[src/rtl/jtag_dr_pkg.sv]
// Shared widths and helpers for the JTAG user-DR bridge.
// JTAG_DR_PARITY_EN adds an odd-parity MSB to every frame.
package jtag_dr_pkg;

  localparam int DEF_DATA_W = 8;
  localparam int DEF_ADDR_W = 3;
  localparam int DEF_DEPTH  = 4;

  function automatic int frame_w(input int data_w, input int addr_w);
`ifdef JTAG_DR_PARITY_EN
    return data_w + addr_w + 1;
`else
    return data_w + addr_w;
`endif
  endfunction

  // Bit that makes the total number of ones (vec plus this bit) odd.
  function automatic logic odd_par(input logic [63:0] vec);
    return ~(^vec);
  endfunction

endpackage

[src/rtl/jtag_dr_fifo.sv]
// First-word-fall-through FIFO; a push into a full FIFO is accepted only
// when a pop frees a slot in the same cycle.
module jtag_dr_fifo
  import jtag_dr_pkg::*;
#(
  parameter int W     = DEF_DATA_W + DEF_ADDR_W,
  parameter int DEPTH = DEF_DEPTH,
  localparam int AW   = $clog2(DEPTH),
  localparam int LW   = $clog2(DEPTH + 1)
) (
  input  logic          tck,
  input  logic          reset,
  input  logic          push,
  input  logic [W-1:0]  din,
  input  logic          pop,
  output logic [W-1:0]  dout,
  output logic          empty,
  output logic          full,
  output logic [LW-1:0] level
);

  logic [W-1:0]  mem [DEPTH];
  logic [AW-1:0] wr_ptr, rd_ptr;
  logic          do_push, do_pop;

  assign empty   = (level == '0);
  assign full    = (level == LW'(DEPTH));
  assign do_pop  = pop && !empty;
  assign do_push = push && (!full || do_pop);
  assign dout    = mem[rd_ptr];

  // Storage is cleared so the head reads as zero out of reset.
  always_ff @(posedge tck) begin
    if (reset) begin
      for (int i = 0; i < DEPTH; i++) mem[i] <= '0;
      wr_ptr <= '0;
      rd_ptr <= '0;
      level  <= '0;
    end else begin
      if (do_push) begin
        mem[wr_ptr] <= din;
        wr_ptr      <= wr_ptr + 1'b1;
      end
      if (do_pop) rd_ptr <= rd_ptr + 1'b1;
      case ({do_push, do_pop})
        2'b10:   level <= level + 1'b1;
        2'b01:   level <= level - 1'b1;
        default: level <= level;
      endcase
    end
  end

endmodule

[src/rtl/jtag_dr_bridge.sv]
// JTAG user data-register bridge: shift/latch {data, addr} frames and queue
// them for the consumer. JTAG_DR_PARITY_EN enables the parity MSB and perr.
module jtag_dr_bridge
  import jtag_dr_pkg::*;
#(
  parameter int DATA_W = DEF_DATA_W,
  parameter int ADDR_W = DEF_ADDR_W,
  parameter int DEPTH  = DEF_DEPTH,
  localparam int LW    = $clog2(DEPTH + 1)
) (
  input  logic              tck,
  input  logic              reset,
  input  logic              tdi,
  output logic              tdo,
  input  logic              capture,
  input  logic              shift,
  input  logic              e1dr,
  input  logic              update,
  input  logic [DATA_W-1:0] cap_data,
  input  logic [ADDR_W-1:0] cap_addr,
  output logic [DATA_W-1:0] rx_data,
  output logic [ADDR_W-1:0] rx_addr,
  output logic              rx_valid,
  input  logic              rx_ready,
  output logic [LW-1:0]     rx_level,
  output logic              ovf,
  input  logic              ovf_clr,
  output logic              perr,
  output logic              upd_pulse
);

  localparam int PW = ADDR_W + DATA_W;
  localparam int FW = frame_w(DATA_W, ADDR_W);

  logic [FW-1:0] shreg, lat;
  logic [PW-1:0] head;
  logic          push_req, par_ok, fifo_push, fifo_pop, full, empty;

  assign tdo       = shreg[0];
  assign push_req  = update && !upd_pulse;
  assign fifo_push = push_req && par_ok;
  assign fifo_pop  = rx_valid && rx_ready;
  assign rx_valid  = !empty;
  assign rx_data   = head[PW-1:ADDR_W];
  assign rx_addr   = head[ADDR_W-1:0];

  always_ff @(posedge tck) begin
    if (reset) begin
      shreg     <= '0;
      lat       <= '0;
      upd_pulse <= 1'b0;
    end else begin
      if (shift)
        shreg <= {tdi, shreg[FW-1:1]};
      else if (capture)
`ifdef JTAG_DR_PARITY_EN
        shreg <= {ovf | perr, cap_data, cap_addr};
`else
        shreg <= {cap_data, cap_addr};
`endif
      if (e1dr) lat <= shreg;
      upd_pulse <= update;
    end
  end

  // A full FIFO with a concurrent pop still accepts the frame, so no overflow.
  always_ff @(posedge tck) begin
    if (reset)                                 ovf <= 1'b0;
    else if (fifo_push && full && !fifo_pop)   ovf <= 1'b1;
    else if (ovf_clr)                          ovf <= 1'b0;
  end

`ifdef JTAG_DR_PARITY_EN
  assign par_ok = (lat[FW-1] == odd_par(64'(lat[PW-1:0])));

  always_ff @(posedge tck) begin
    if (reset)                    perr <= 1'b0;
    else if (push_req && !par_ok) perr <= 1'b1;
    else if (ovf_clr)             perr <= 1'b0;
  end
`else
  assign par_ok = 1'b1;
  assign perr   = 1'b0;
`endif

  jtag_dr_fifo #(.W(PW), .DEPTH(DEPTH)) u_fifo (
    .tck   (tck),
    .reset (reset),
    .push  (fifo_push),
    .din   (lat[PW-1:0]),
    .pop   (fifo_pop),
    .dout  (head),
    .empty (empty),
    .full  (full),
    .level (rx_level)
  );

endmodule

[config.mk]
export PLATFORM = asap7
export DESIGN_NAME = jtag_dr_bridge
export DESIGN_NICKNAME = d
export VERILOG_FILES = /design/src/rtl/jtag_dr_pkg.sv /design/src/rtl/jtag_dr_fifo.sv /design/src/rtl/jtag_dr_bridge.sv
export SDC_FILE = /design/constraint.sdc
export NUM_CORES = 1
export LEC_CHECK = 0
export BUFFER_PORTS_ARGS = -buffer_cell BUFx2_ASAP7_75t_R
export CORE_ASPECT_RATIO = 1.4
export CORE_MARGIN = 1.5
export CORE_UTILIZATION = 62
export CORNER = TC
export CTS_BUF_LIST = BUFx16f_ASAP7_75t_R
export CTS_CLUSTER_SIZE = 30
export DETAILED_ROUTE_END_ITERATION = 6
export PLACE_DENSITY = 0.93
export SYNTH_ARGS = -nofsm -noshare
export SYNTH_HDL_FRONTEND = slang
export SYNTH_SLANG_ARGS = --single-unit
[constraint.sdc]
# times in ps, capacitances in fF
create_clock -name tck -period 370 [get_ports tck]
set_clock_uncertainty 5 [all_clocks]
set_input_delay 55.5 -clock tck [delete_from_list [all_inputs] [get_ports tck]]
set_output_delay 55.5 -clock tck [all_outputs]
set_load 1 [all_outputs]
# ---- Yosys cells after proc, flatten, opt, wreduce, memory -nomap -nowiden
# Memory sizes are Yosys's and may differ from the RTL's. A register that Yosys moved wholly into a read port is not among the register bits.
# Cells that the tools add are included.
dict set report word_totals {
  wordCells 46
  in_bits 20
  out_inout_bits 19
  mem_count 1
  mem_bits_rw 44
  regBits 31
}
# name depth width read_ports rd_clocked_by_memory_dff wr line_no
set mem_list {}
lappend mem_list {u_fifo.mem 4 11 1 1 4 jtag_dr_fifo.sv:22} ;# logic [W-1:0] mem [DEPTH];
dict set report op_classes {
  reduce_logical 16
  mux 15
  add_sub_neg 4
  n_eq_ne 3
}
# cell n
set ops {}
lappend ops {{$mux 11} 3}
lappend ops {{$reduce_or 11->1} 1}
lappend ops {{$mux 1} 8}
lappend ops {{$logic_and 1x1->1} 6}
lappend ops {{$mux 2} 3}
lappend ops {{$pmux 3 s2} 1}
lappend ops {{$reduce_bool 2->1} 3}
lappend ops {{$add 2x1->2 const B} 2}
lappend ops {{$logic_not 1->1} 4}
lappend ops {{$add 3x1->3 const B} 1}
lappend ops {{$eq 3x3->1 const B} 1}
lappend ops {{$logic_not 3->1} 1}
lappend ops {{$sub 3x1->3 const B} 1}
lappend ops {{$eq 2x1->1 const B} 1}
lappend ops {{$eq 2x2->1 const B} 1}
lappend ops {{$logic_or 1x1->1} 1}

# ---- Longest topological paths before layout
# Gate-level depths: netlist (run 1).
dict set report logic_depth {
  depth_word 11
  mapped_depth 6
  depth_no_buf 4
}

# ---- Cells and area by module
# From an unflattened synthesis (run 1), not the netlist that was laid out.
dict set report hier_totals {
  cells_unflattened 446
  hier_area_um2 56.104
}
# module area_each_um2 n_inst seq_area_each_um2 cells_per_inst
set modules_own_cells {}
lappend modules_own_cells {jtag_dr_fifo 40.445 1 15.455 332}
lappend modules_own_cells {jtag_dr_bridge 15.659 1 6.998 114}

# ---- Worst setup path after synthesis (run 1)
# OpenSTA, ideal clock, no wires.
dict set report synth_path {
  path_type {register to output}
  start {register with a tool-made name}
  end {output rx_data[0]}
  arrival_time_ps 188.5
  n_path_buf 2
  stages_incl_launch_ff 6
  required_time_ps 309.5
  path_slack_ps 121.0
  cell_sequence {DFFHQNx1 BUFx2 BUFx2 NAND2x1 OA211x2 AO21x1}
}
# item line_no
set synth_lines {}
lappend synth_lines {{end, declared} jtag_dr_bridge.sv:21} ;# output logic [DATA_W-1:0] rx_data,

==> results by group, run 1 <==
Critical path
  • Critical path class: reg2out
  • Cell family contributing the most delay on the critical path: buffers and inverters
  • WP buf/inv: 2
  • CP endpoint kind: primary output
  • Worst path arrival time: 275 ps
  • Critical Path Source Type: flip-flop
  • Worst EP required: 310 ps
  • CP max stage delay: 59 ps
  • Slowest cell on the critical path: BUFx3
  • Reg-to-Reg Start: u_fifo.wr_ptr[1]
  • Worst path depth: 5
  • Critical path fanouts, max: 44
  • Worst R2R Setup Slack: 58 ps
  • Worst-path cell chain: BUFx3 > NAND2x1 > OA211x2 > AO21x1 > BUFx2
  • FF-to-FF path depth: 3

Pwr
  • Seq pwr share: 44.5%
  • Pwr Density: 10200 nW/um2
  • VDD IR max: 3680 uV
  • Cell-internal power: 0.469 mW
  • Switch Pwr: 0.147 mW
  • Combinational share of power: 11.8%
  • Net Sw Frac: 23.8%
  • Overall Power: 0.616 mW
  • Clock power share: 43.7%
  • Leakage: 56.6 nW

Timing
  • Setup_tns: 0 ps
  • RSZ-0062 raised after global routing: false
  • Final cycle utilization of the critical path: 90.6%
  • Worst slew margin: 51.1%
  • Min Tclk post-route: 335 ps
  • Final Hold Viols: 0
  • Slew Viols, Final: 0
  • Worst slew pin tran: 157 ps
  • Setup-failing EPs final: 0
  • Max Freq: 2980 MHz

Clocking
  • H-tree Lvls: 3
  • CTS root buf: BUFx16f
  • Clock slew at reported path FFs: 10 ps
  • Sink Count: 77
  • Buffer count from post-CTS setup fixing: 0
  • Clock Path Buffers: 2
  • TritonCTS clock tree: done
  • CTS Buf Count: 9
  • Clk Latency, worst-skew pair: 48 ps
  • Resized Gates After CTS: 0
  • Post-CTS Hold Buffers: 0

Synthesis
  • Syn nets: 453
  • Post-synth top cells: DFFHQNx1 (77), OA211x2 (61), INVx1 (59)
  • Top-count cell post-synth: DFFHQNx1
  • Syn Inst Count: 433
  • Yosys warning count: 1
  • Fraction of registers with async set or reset after synthesis: 0%
  • Post-Syn Area: 54.9 um2
  • Synthesized area per cell: 0.127 um2
  • FF+latch count, synth: 77
  • Top-area cell type share of the netlist area: 40.9%
  • Largest cells by area after synthesis: DFFHQNx1 (41%), OA211x2 (13%), NAND2x1 (8.1%), AO21x1 (5.4%), OAI21x1 (4.9%)
  • Distinct cells, synth: 25
  • Main synth FF type: DFFHQNx1
  • Seq/Total Area, Yosys: 40.9%
  • Area leader, netlist: DFFHQNx1

Floorplanning
  • Die area: 155 um2
  • Cell Rows: 40
  • CORE AREA: 85.7 um2
  • Die width: 11.0 um
  • Die H: 14.1 um
  • Initial core utilization: 64.0%
  • Num ports: 39

Detailed routing
  • WL per Instance: 1.82 um
  • DRT Wirelength: 972 um
  • Detail Route Antenna Nets: 0
  • Via count: 3730
  • Drt initial violations: 110
  • Pre-antenna DRT Iters: 4
  • DRC violations left: 0
  • DR vias/cell: 6.99

Global routing
  • Vias in the first global route: 3416
  • Grt M3 use: 16.6%
  • GRT M2 Usage: 15.7%
  • Largest net degree at the start of global routing: 45
  • Wire length of the first global-routing pass: 1580 um
  • Total GRT Usage: 7.76%
  • Busiest grt layer: M3
  • M4 usage: 2.77%
  • Remaining Overflow, GRT: 0

Placement
  • Post-DP HPWL: 692 um
  • Gpl congestion: 0.545
  • Placed instance area: 57.2 um2
  • PortBufs: 37

Layout
  • Share of cells above drive strength 1: 32.8%
  • FILL cells: 405
  • Final instance area: 60.5 um2
  • Antenna cells: 0
  • Final net count: 469
  • Area Overhead vs Synth: 10.2%

Flow run
  • MaxCap Viol Count: 0

Hold path
  • Hold Crit Class: in2reg
  • Worst hold start: update
  • WHS Path Cells: 2

Outcome
  • Status: finished, final reports clean
[sequential cells by signal, indices dropped and copies added, names as in the netlist, named ones only]
register and count:
lat 11, u_fifo.level 3, u_fifo.mem 44, u_fifo.wr_ptr 2, ovf 1, shreg 11, u_fifo.rd_ptr 2, upd_pulse 1
[placed cells by master (no fill, tap or decap), drive strengths merged]
| master | instances |
|---|---|
| AND4 | 3 |
| BUF | 50 |
| INV | 66 |
| NAND2 | 51 |
| XNOR2 | 2 |
| AND2 | 5 |
| OA21 | 15 |
| AND3 | 4 |
| OAI21 | 23 |
| NOR3 | 2 |
| AOI21 | 1 |
| OR4 | 2 |
| NOR2 | 4 |
| OA211 | 61 |
| DFFHQN | 77 |
| AO21 | 34 |
| OR2 | 13 |
| AOI211 | 10 |
| TIELO | 1 |
| OR3 | 30 |
[power groups by stage]
stage               Sequential (mW)  Combinational (mW)  Clock, mW
floorplan                     0.276              0.0664          0
global placement              0.279              0.0709          0
detailed placement            0.280              0.0723          0
CTS                           0.274              0.0729      0.270
global route                  0.275              0.0763      0.279
finish                        0.274              0.0728      0.269
[cell type report]
cell class                      instances  area (um2)  area share [%]
Sequential cell                        77        22.5            37.1
Clock buffer                            9        2.89            4.77
Timing Repair Buffer                   41        3.05            5.04
Inverter                               59        2.58            4.27
Clock inverter                          7       0.350           0.579
Tap cell                               80        2.33            3.86
Multi-Input combinational cell        260        26.8            44.3
Tie cell                                1      0.0437          0.0723
[per-layer routing]
metal	wire [um]	share of wire, %	up-vias
M7	0	0	-
M6	0	0	0
M5	23	2.4	0
M4	87	9.0	22
M3	505	52	232
M2	354	36	1978
M1	-	-	1498
[cells by family after synthesis]
| logic type | Yosys count | share of synthesized area, % |
|---|---|---|
| AO/OA/AOI/OAI | 144 | 29.5 |
| XOR/XNOR | 2 | 0.584 |
| buffers and inverters | 95 | 10.2 |
| flip-flops | 77 | 40.9 |
| other | 1 | 0.0797 |
| AND/OR/NAND/NOR | 114 | 18.8 |
[worst paths after layout]
path                      end
max                rx_data[2]
min                 upd_pulse
max reg2reg  u_fifo.mem[2][1]
min reg2reg          shreg[8]
[stage by stage]
stage / hold WS (ps) / worst slack (ps) / utilization, % / instances
floorplan: 54.6 / 121 / - / 433
detailed placement: 57.7 / 62.0 / 66.8 / 518
global placement: 56.8 / 71.0 / 66.8 / 518
global route: 28.9 / 27.3 / 70.5 / 534
CTS: 30.2 / 38.7 / 70.5 / 534
finish: 30.8 / 34.7 / 70.5 / 534
Note: power is estimated with default switching activity, not from simulation.
==> run 2: changes to the inputs <==
--- a/config.mk
+++ b/config.mk
@@ -5,7 +5,7 @@
 export SDC_FILE = /design/constraint.sdc
 export NUM_CORES = 1
 export LEC_CHECK = 0
-export BUFFER_PORTS_ARGS = -buffer_cell BUFx2_ASAP7_75t_R
+export BUFFER_PORTS_ARGS = -buffer_cell BUFx4_ASAP7_75t_R
 export CORE_ASPECT_RATIO = 1.4
 export CORE_MARGIN = 1.5
 export CORE_UTILIZATION = 62
@@ -16,4 +16,6 @@
 export PLACE_DENSITY = 0.93
 export SYNTH_ARGS = -nofsm -noshare
 export SYNTH_HDL_FRONTEND = slang
+export SYNTH_HIERARCHICAL = 1
+export SYNTH_MINIMUM_KEEP_SIZE = 0
 export SYNTH_SLANG_ARGS = --single-unit
==> run 2 against run 1 <==
Compared with the run above:
- maximum frequency decreased by 5.8%
- sequential share of layout area decreased by 1.5 points
- largest power group is now clock
- clock-buffer cell count increased by 1
- area after synthesis increased by 2.2%
- non-clock buffer count increased by 1
- total power increased by 0.11%
- cell count increased by 2.8%
==> results by group, run 2 <==
Synthesis
  • Synthesized area per cell: 0.126 um2
  • FF+latch count, synth: 77
  • Fraction of registers with async set or reset after synthesis: 0%
  • Area leader, netlist: DFFHQNx1
  • Largest cells by area after synthesis: DFFHQNx1 (40%), NOR2x1 (9.0%), OA211x2 (7.1%), AND3x1 (6.7%), AO21x1 (5.9%)
  • Top-count cell post-synth: DFFHQNx1
  • Syn Inst Count: 446
  • Top-area cell type share of the netlist area: 40.0%
  • Syn nets: 466
  • Yosys warning count: 33
  • Post-synth top cells: DFFHQNx1 (77), NOR2x1 (58), INVx1 (49)
  • Main synth FF type: DFFHQNx1
  • Post-Syn Area: 56.1 um2
  • Distinct cells, synth: 31
  • Seq/Total Area, Yosys: 40.0%

Critical path
  • FF-to-FF path depth: 7
  • CP endpoint kind: flip-flop
  • Reg-to-Reg Start: u_fifo/level[0]
  • Critical path fanouts, max: 41
  • Critical Path Source Type: flip-flop
  • Worst-path cell chain: AND3x1 > INVx1 > AND2x2 > OR4x1 > BUFx6f > NAND2x1 > AO21x2
  • Worst path arrival time: 385 ps
  • Critical path class: reg2reg
  • R2R Path End: u_fifo/mem[0][2]
  • CP max stage delay: 72 ps
  • Worst EP required: 398 ps
  • Worst R2R Setup Slack: 14 ps
  • Slowest cell on the critical path: DFFHQNx1

Layout
  • FILL cells: 431
  • Top Registers: u_fifo/mem (44), lat (11), shreg (11)
  • Commonest cells after routing, fill and taps aside: DFFHQNx1 (77), NOR2x1 (58), INVx1 (49)
  • Core Util, Final: 71.3%
  • Footprint of the multi-input gates: 28.0 um2
  • Max reg flops: 44
  • Most flops, register: u_fifo/mem
  • Final instance area: 63.1 um2
  • Antenna cells: 0
  • Register area: 22.5 um2
  • Commonest non-fill, non-tap cell in the layout: DFFHQNx1
  • Area Overhead vs Synth: 12.4%
  • Final net count: 482
  • Share of cells above drive strength 1: 29.6%

Timing
  • Final Hold Viols: 0
  • Worst slew margin: 42.6%
  • Setup_tns: 0 ps
  • Setup-failing EPs final: 0
  • Max Freq: 2810 MHz
  • Worst slew pin tran: 184 ps
  • Final cycle utilization of the critical path: 96.2%
  • Slew Viols, Final: 0
  • RSZ-0062 raised after global routing: false
  • Min Tclk post-route: 356 ps

Global routing
  • Total GRT Usage: 7.91%
  • Largest net degree at the start of global routing: 47
  • Remaining Overflow, GRT: 0
  • Wire length of the first global-routing pass: 1650 um
  • Vias in the first global route: 3567

Floorplanning
  • Num ports: 39
  • CORE AREA: 88.5 um2
  • Initial core utilization: 63.4%
  • Die area: 157 um2
  • Die width: 11.0 um
  • Die H: 14.3 um
  • Cell Rows: 41

Placement
  • Post-DP HPWL: 719 um
  • Gpl congestion: 0.529
  • Placed instance area: 59.5 um2
  • PortBufs: 37

Hold path
  • WHS Endpoint: upd_pulse
  • WHS Path Cells: 2
  • Hold Crit Class: in2reg
  • Worst hold start: update

Pwr
  • Pwr Density: 9780 nW/um2
  • Leakage: 60.2 nW
  • Overall Power: 0.617 mW
  • VDD IR max: 3940 uV

Detailed routing
  • DRT Wirelength: 1030 um
  • DRC violations left: 0
  • Detail Route Antenna Nets: 0
  • Pre-antenna DRT Iters: 3
  • WL per Instance: 1.87 um
  • DR vias/cell: 6.99
  • Drt initial violations: 57
  • Via count: 3836

Clocking
  • Clock slew at reported path FFs: 11 ps
  • Buffer count from post-CTS setup fixing: 0
  • Sink Count: 77
  • CTS root buf: BUFx16f
  • Clock Path Buffers: 2
  • Post-CTS Hold Buffers: 0
  • CTS Buf Count: 9
  • Resized Gates After CTS: 0
  • Clk Latency, worst-skew pair: 47 ps
  • H-tree Lvls: 3
  • TritonCTS clock tree: done

Flow run
  • MaxCap Viol Count: 0

Outcome
  • Status: finished, final reports clean
-- run 2: cell types whose count changed after synthesis, sizes merged, moves of 8 or more --
cell	before	now
NAND2	51	37
OR2	13	0
OA211	61	34
INV	59	51
AO22	0	11
OAI21	23	1
AND3	4	43
OR3	30	5
OA21	15	1
NOR2	4	58
AO21	34	58
-- run 2: final cells by class --
class	count	share of cell area, %
Multi-Input combinational cell	280	44.5
Clock inverter	6	0.555
Sequential cell	77	35.6
Inverter	51	3.65
Clock buffer	10	5.09
Timing Repair Buffer	42	6.77
Tap cell	82	3.79
Tie cell	1	0.0694
-- run 2: how the worst max path moves through the flow --
stage | start | endpoint | slack, ps | cells after the start
after global placement | u_fifo/level[0] | u_fifo/mem[0][3] | 28 | 7
after floorplan | u_fifo/level[1] | u_fifo/mem[3][10] | 41 | 9
after CTS | u_fifo/level[0] | u_fifo/mem[2][9] | 21 | 7
after global routing | u_fifo/level[0] | u_fifo/mem[2][8] | 9 | 7
after detailed placement | u_fifo/level[0] | u_fifo/mem[0][9] | 20 | 7
final | u_fifo/level[0] | u_fifo/mem[0][2] | 14 | 7
-- run 2: cell families after synthesis --
| family | Yosys count | synth area share [%] |
|---|---|---|
| other cells | 1 | 0.0780 |
| xor+xnor | 3 | 0.858 |
| simple gates | 160 | 25.7 |
| buf+inv | 88 | 9.93 |
| compound gates | 117 | 23.4 |
| flops | 77 | 40.0 |
-- run 2: power breakdown --
part / internal, mW / leakage, nW / total (mW) / switching (mW)
registers: 0.260 / 17.1 / 0.267 / 0.00665
clock network: 0.189 / 5.42 / 0.293 / 0.104
logic: 0.0267 / 37.8 / 0.0569 / 0.0302
-- run 2: worst max-delay path: cells and delay by family, from the launching register on --
kind                   cells  cell delay, ps
and+or+nand+nor            4             175
AOI/OAI and AO/OA          1              31
buffers and inverters      2              50
DFF                        1              72
-- run 2: through the flow --
stage	hold slack, ps	cells	setup slack (ps)
CTS	31.7	549	21.0
finish	32.2	549	13.9
global route	31.8	549	8.51
global placement	56.6	533	28.0
floorplan	54.6	446	40.7
detailed placement	57.1	533	20.1
-- run 2: layer usage --
layer	track usage, %	share of wire, %	routed length (um)
M5	2.94	2.7	28
M3	17.2	54	560
M6	0	0	0
M4	2.33	7.9	81
M2	15.7	35	358
M7	0	0	0
==> run 3: changes to the inputs <==
--- a/config.mk
+++ b/config.mk
@@ -5,6 +5,7 @@
 export SDC_FILE = /design/constraint.sdc
 export NUM_CORES = 1
 export LEC_CHECK = 0
+export ABC_CLOCK_PERIOD_IN_PS = 460
 export BUFFER_PORTS_ARGS = -buffer_cell BUFx4_ASAP7_75t_R
 export CORE_ASPECT_RATIO = 1.4
 export CORE_MARGIN = 1.5
==> constraint.sdc (replaced) <==
# times in ps, capacitances in fF
create_clock -name tck -period 460 [get_ports tck]
set_clock_uncertainty 5 [all_clocks]
set_input_delay 69 -clock tck [delete_from_list [all_inputs] [get_ports tck]]
set_output_delay 69 -clock tck [all_outputs]
set_load 1 [all_outputs]
==> run 3 against run 2 <==
Compared with the run above:
- design area fell by 0.37%
- clock power decreased by 20%
- wire length shrank 2.0%
- die area is the same
- via count fell by 1.7%
- clock-buffer cell count did not move
- first-iteration DRC count increased by 21%
- sequential share of layout area up 0.13 points
- critical path type unchanged
- largest power group unchanged
==> results by group, run 3 (synthesized netlist as in run 2, its figures left out) <==
Floorplanning
  • Cell Rows: 41
  • CORE AREA: 88.5 um2
  • Initial core utilization: 63.4%
  • Die area: 157 um2
  • Num ports: 39
  • Die width: 11.0 um
  • Die H: 14.3 um

Layout
  • Footprint of the multi-input gates: 28.0 um2
  • Max reg flops: 44
  • Final instance area: 62.8 um2
  • Commonest non-fill, non-tap cell in the layout: DFFHQNx1
  • Area Overhead vs Synth: 12.0%
  • FILL cells: 418
  • Commonest cells after routing, fill and taps aside: DFFHQNx1 (77), NOR2x1 (58), INVx1 (51)
  • Share of cells above drive strength 1: 28.8%
  • Final cell count without fillers: 547
  • Register area: 22.5 um2
  • Core Util, Final: 71.0%
  • Most flops, register: u_fifo/mem
  • Final net count: 480
  • Top Registers: u_fifo/mem (44), lat (11), shreg (11)
  • Antenna cells: 0

Detailed routing
  • Pre-antenna DRT Iters: 3
  • Detail Route Antenna Nets: 0
  • Drt initial violations: 69
  • DRT M2 WL: 336 um
  • DR vias/cell: 6.90
  • DRC violations left: 0
  • WL per Instance: 1.84 um
  • Top layer used by detailed routing: M5
  • Via count: 3772
  • M4 WL: 92 um
  • DRT Wirelength: 1010 um
  • M3 wire length: 552 um

Placement
  • Cells after DPL: 531
  • Pre-CTS setup slack: 62.0 ps
  • PortBufs: 37
  • Post-DP HPWL: 722 um
  • Placed instance area: 59.3 um2
  • Gpl congestion: 0.543

Pwr
  • Combinational share of power: 9.1%
  • Cell-internal power: 0.382 mW
  • Seq pwr share: 43.5%
  • Pwr Density: 7870 nW/um2
  • Net Sw Frac: 22.7%
  • Clock power share: 47.4%
  • Switch Pwr: 0.112 mW
  • Leakage: 59.6 nW
  • VDD IR max: 3570 uV

Clocking
  • Buffer count from post-CTS setup fixing: 0
  • H-tree Lvls: 3
  • Clk Latency, worst-skew pair: 48 ps
  • Sink Count: 77
  • Clock Path Buffers: 2
  • TritonCTS clock tree: done
  • Post-CTS Hold Buffers: 0
  • Clock slew at reported path FFs: 11 ps
  • CTS Buf Count: 9
  • Resized Gates After CTS: 0
  • CTS root buf: BUFx16f

Critical path
  • Critical Path Source Type: flip-flop
  • Worst EP required: 489 ps
  • Cell family contributing the most delay on the critical path: simple AND/OR/NAND/NOR gates
  • WP buf/inv: 1
  • Worst-path cell chain: AND3x1 > INVx1 > AND2x2 > OR4x1 > NAND2x1 > AO21x2
  • Worst path arrival time: 430 ps
  • Slowest cell on the critical path: OR4x1
  • CP endpoint kind: flip-flop
  • CP max stage delay: 97 ps
  • Critical path class: reg2reg
  • Critical path fanouts, max: 19

Global routing
  • Remaining Overflow, GRT: 0
  • Vias in the first global route: 3575
  • Largest net degree at the start of global routing: 45
  • Total GRT Usage: 7.90%
  • Wire length of the first global-routing pass: 1640 um

Flow run
  • MaxCap Viol Count: 0

Timing
  • Final cycle utilization of the critical path: 87.3%
  • Worst slew margin: 49.3%
  • Setup_tns: 0 ps
  • Worst slew pin tran: 162 ps
  • Min Tclk post-route: 402 ps
  • RSZ-0062 raised after global routing: false
  • Slew Viols, Final: 0
  • Max Freq: 2490 MHz
  • Setup-failing EPs final: 0
  • Final Hold Viols: 0
  • Final WS setup: 58.4 ps

Outcome
  • Status: finished, final reports clean

Hold path
  • Hold Crit Class: in2reg
-- run 3: changes by cell type in the layout (fill, tap and decap cells not counted) --
| cell | delta |
|---|---|
| BUFx3 | -1 |
| BUFx6f | -1 |
| INVx1 | +2 |
| INVx2 | -4 |
| INVx3 | +2 |
-- run 3: final timing paths --
path	from	to	slack, ps	cells after the start
max reg2reg	u_fifo/level[0]	u_fifo/mem[2][6]	58	6
min	update	upd_pulse	46	2
max	u_fifo/level[0]	u_fifo/mem[2][6]	58	6
min reg2reg	shreg[6]	shreg[5]	56	1
-- run 3: layer usage --
layer | global-route usage, % | up-vias
M7 | 0 | -
M6 | 0 | 0
M5 | 2.79 | 0
M4 | 2.46 | 23
M3 | 17.6 | 212
M2 | 15.3 | 2014
M1 | - | 1523
-- run 3: layout make-up --
type | count | area share (%)
repair buffers | 40 | 6.43
clock buffers | 10 | 5.11
flip-flops and latches | 77 | 35.7
inverters | 51 | 3.67
multi-input cells | 280 | 44.6
tie cells | 1 | 0.0696
well taps | 82 | 3.81
clock inverters | 6 | 0.557
-- run 3: stage by stage --
stage	total power, mW	hold slack (ps)
3_5_place_dp	0.264	58.1
3_3_place_gp	0.263	56.4
5_1_grt	0.505	44.4
2_1_floorplan	0.255	54.6
4_1_cts	0.496	43.9
6_report	0.494	46.2
-- run 3: power by group through the flow --
stage	Clock (mW)	Sequential [mW]	Combinational [mW]
detailed placement	0	0.219	0.0449
global placement	0	0.219	0.0441
floorplan	0	0.218	0.0365
CTS	0.236	0.215	0.0451
finish	0.234	0.215	0.0451
global route	0.242	0.215	0.0473
-- run 3: worst register-to-register path, delay by kind of cell, from the launching register on --
kind,cells,stage delay (ps)
compound gates,1,35
buf+inv,1,16
flops,1,72
simple gates,4,259
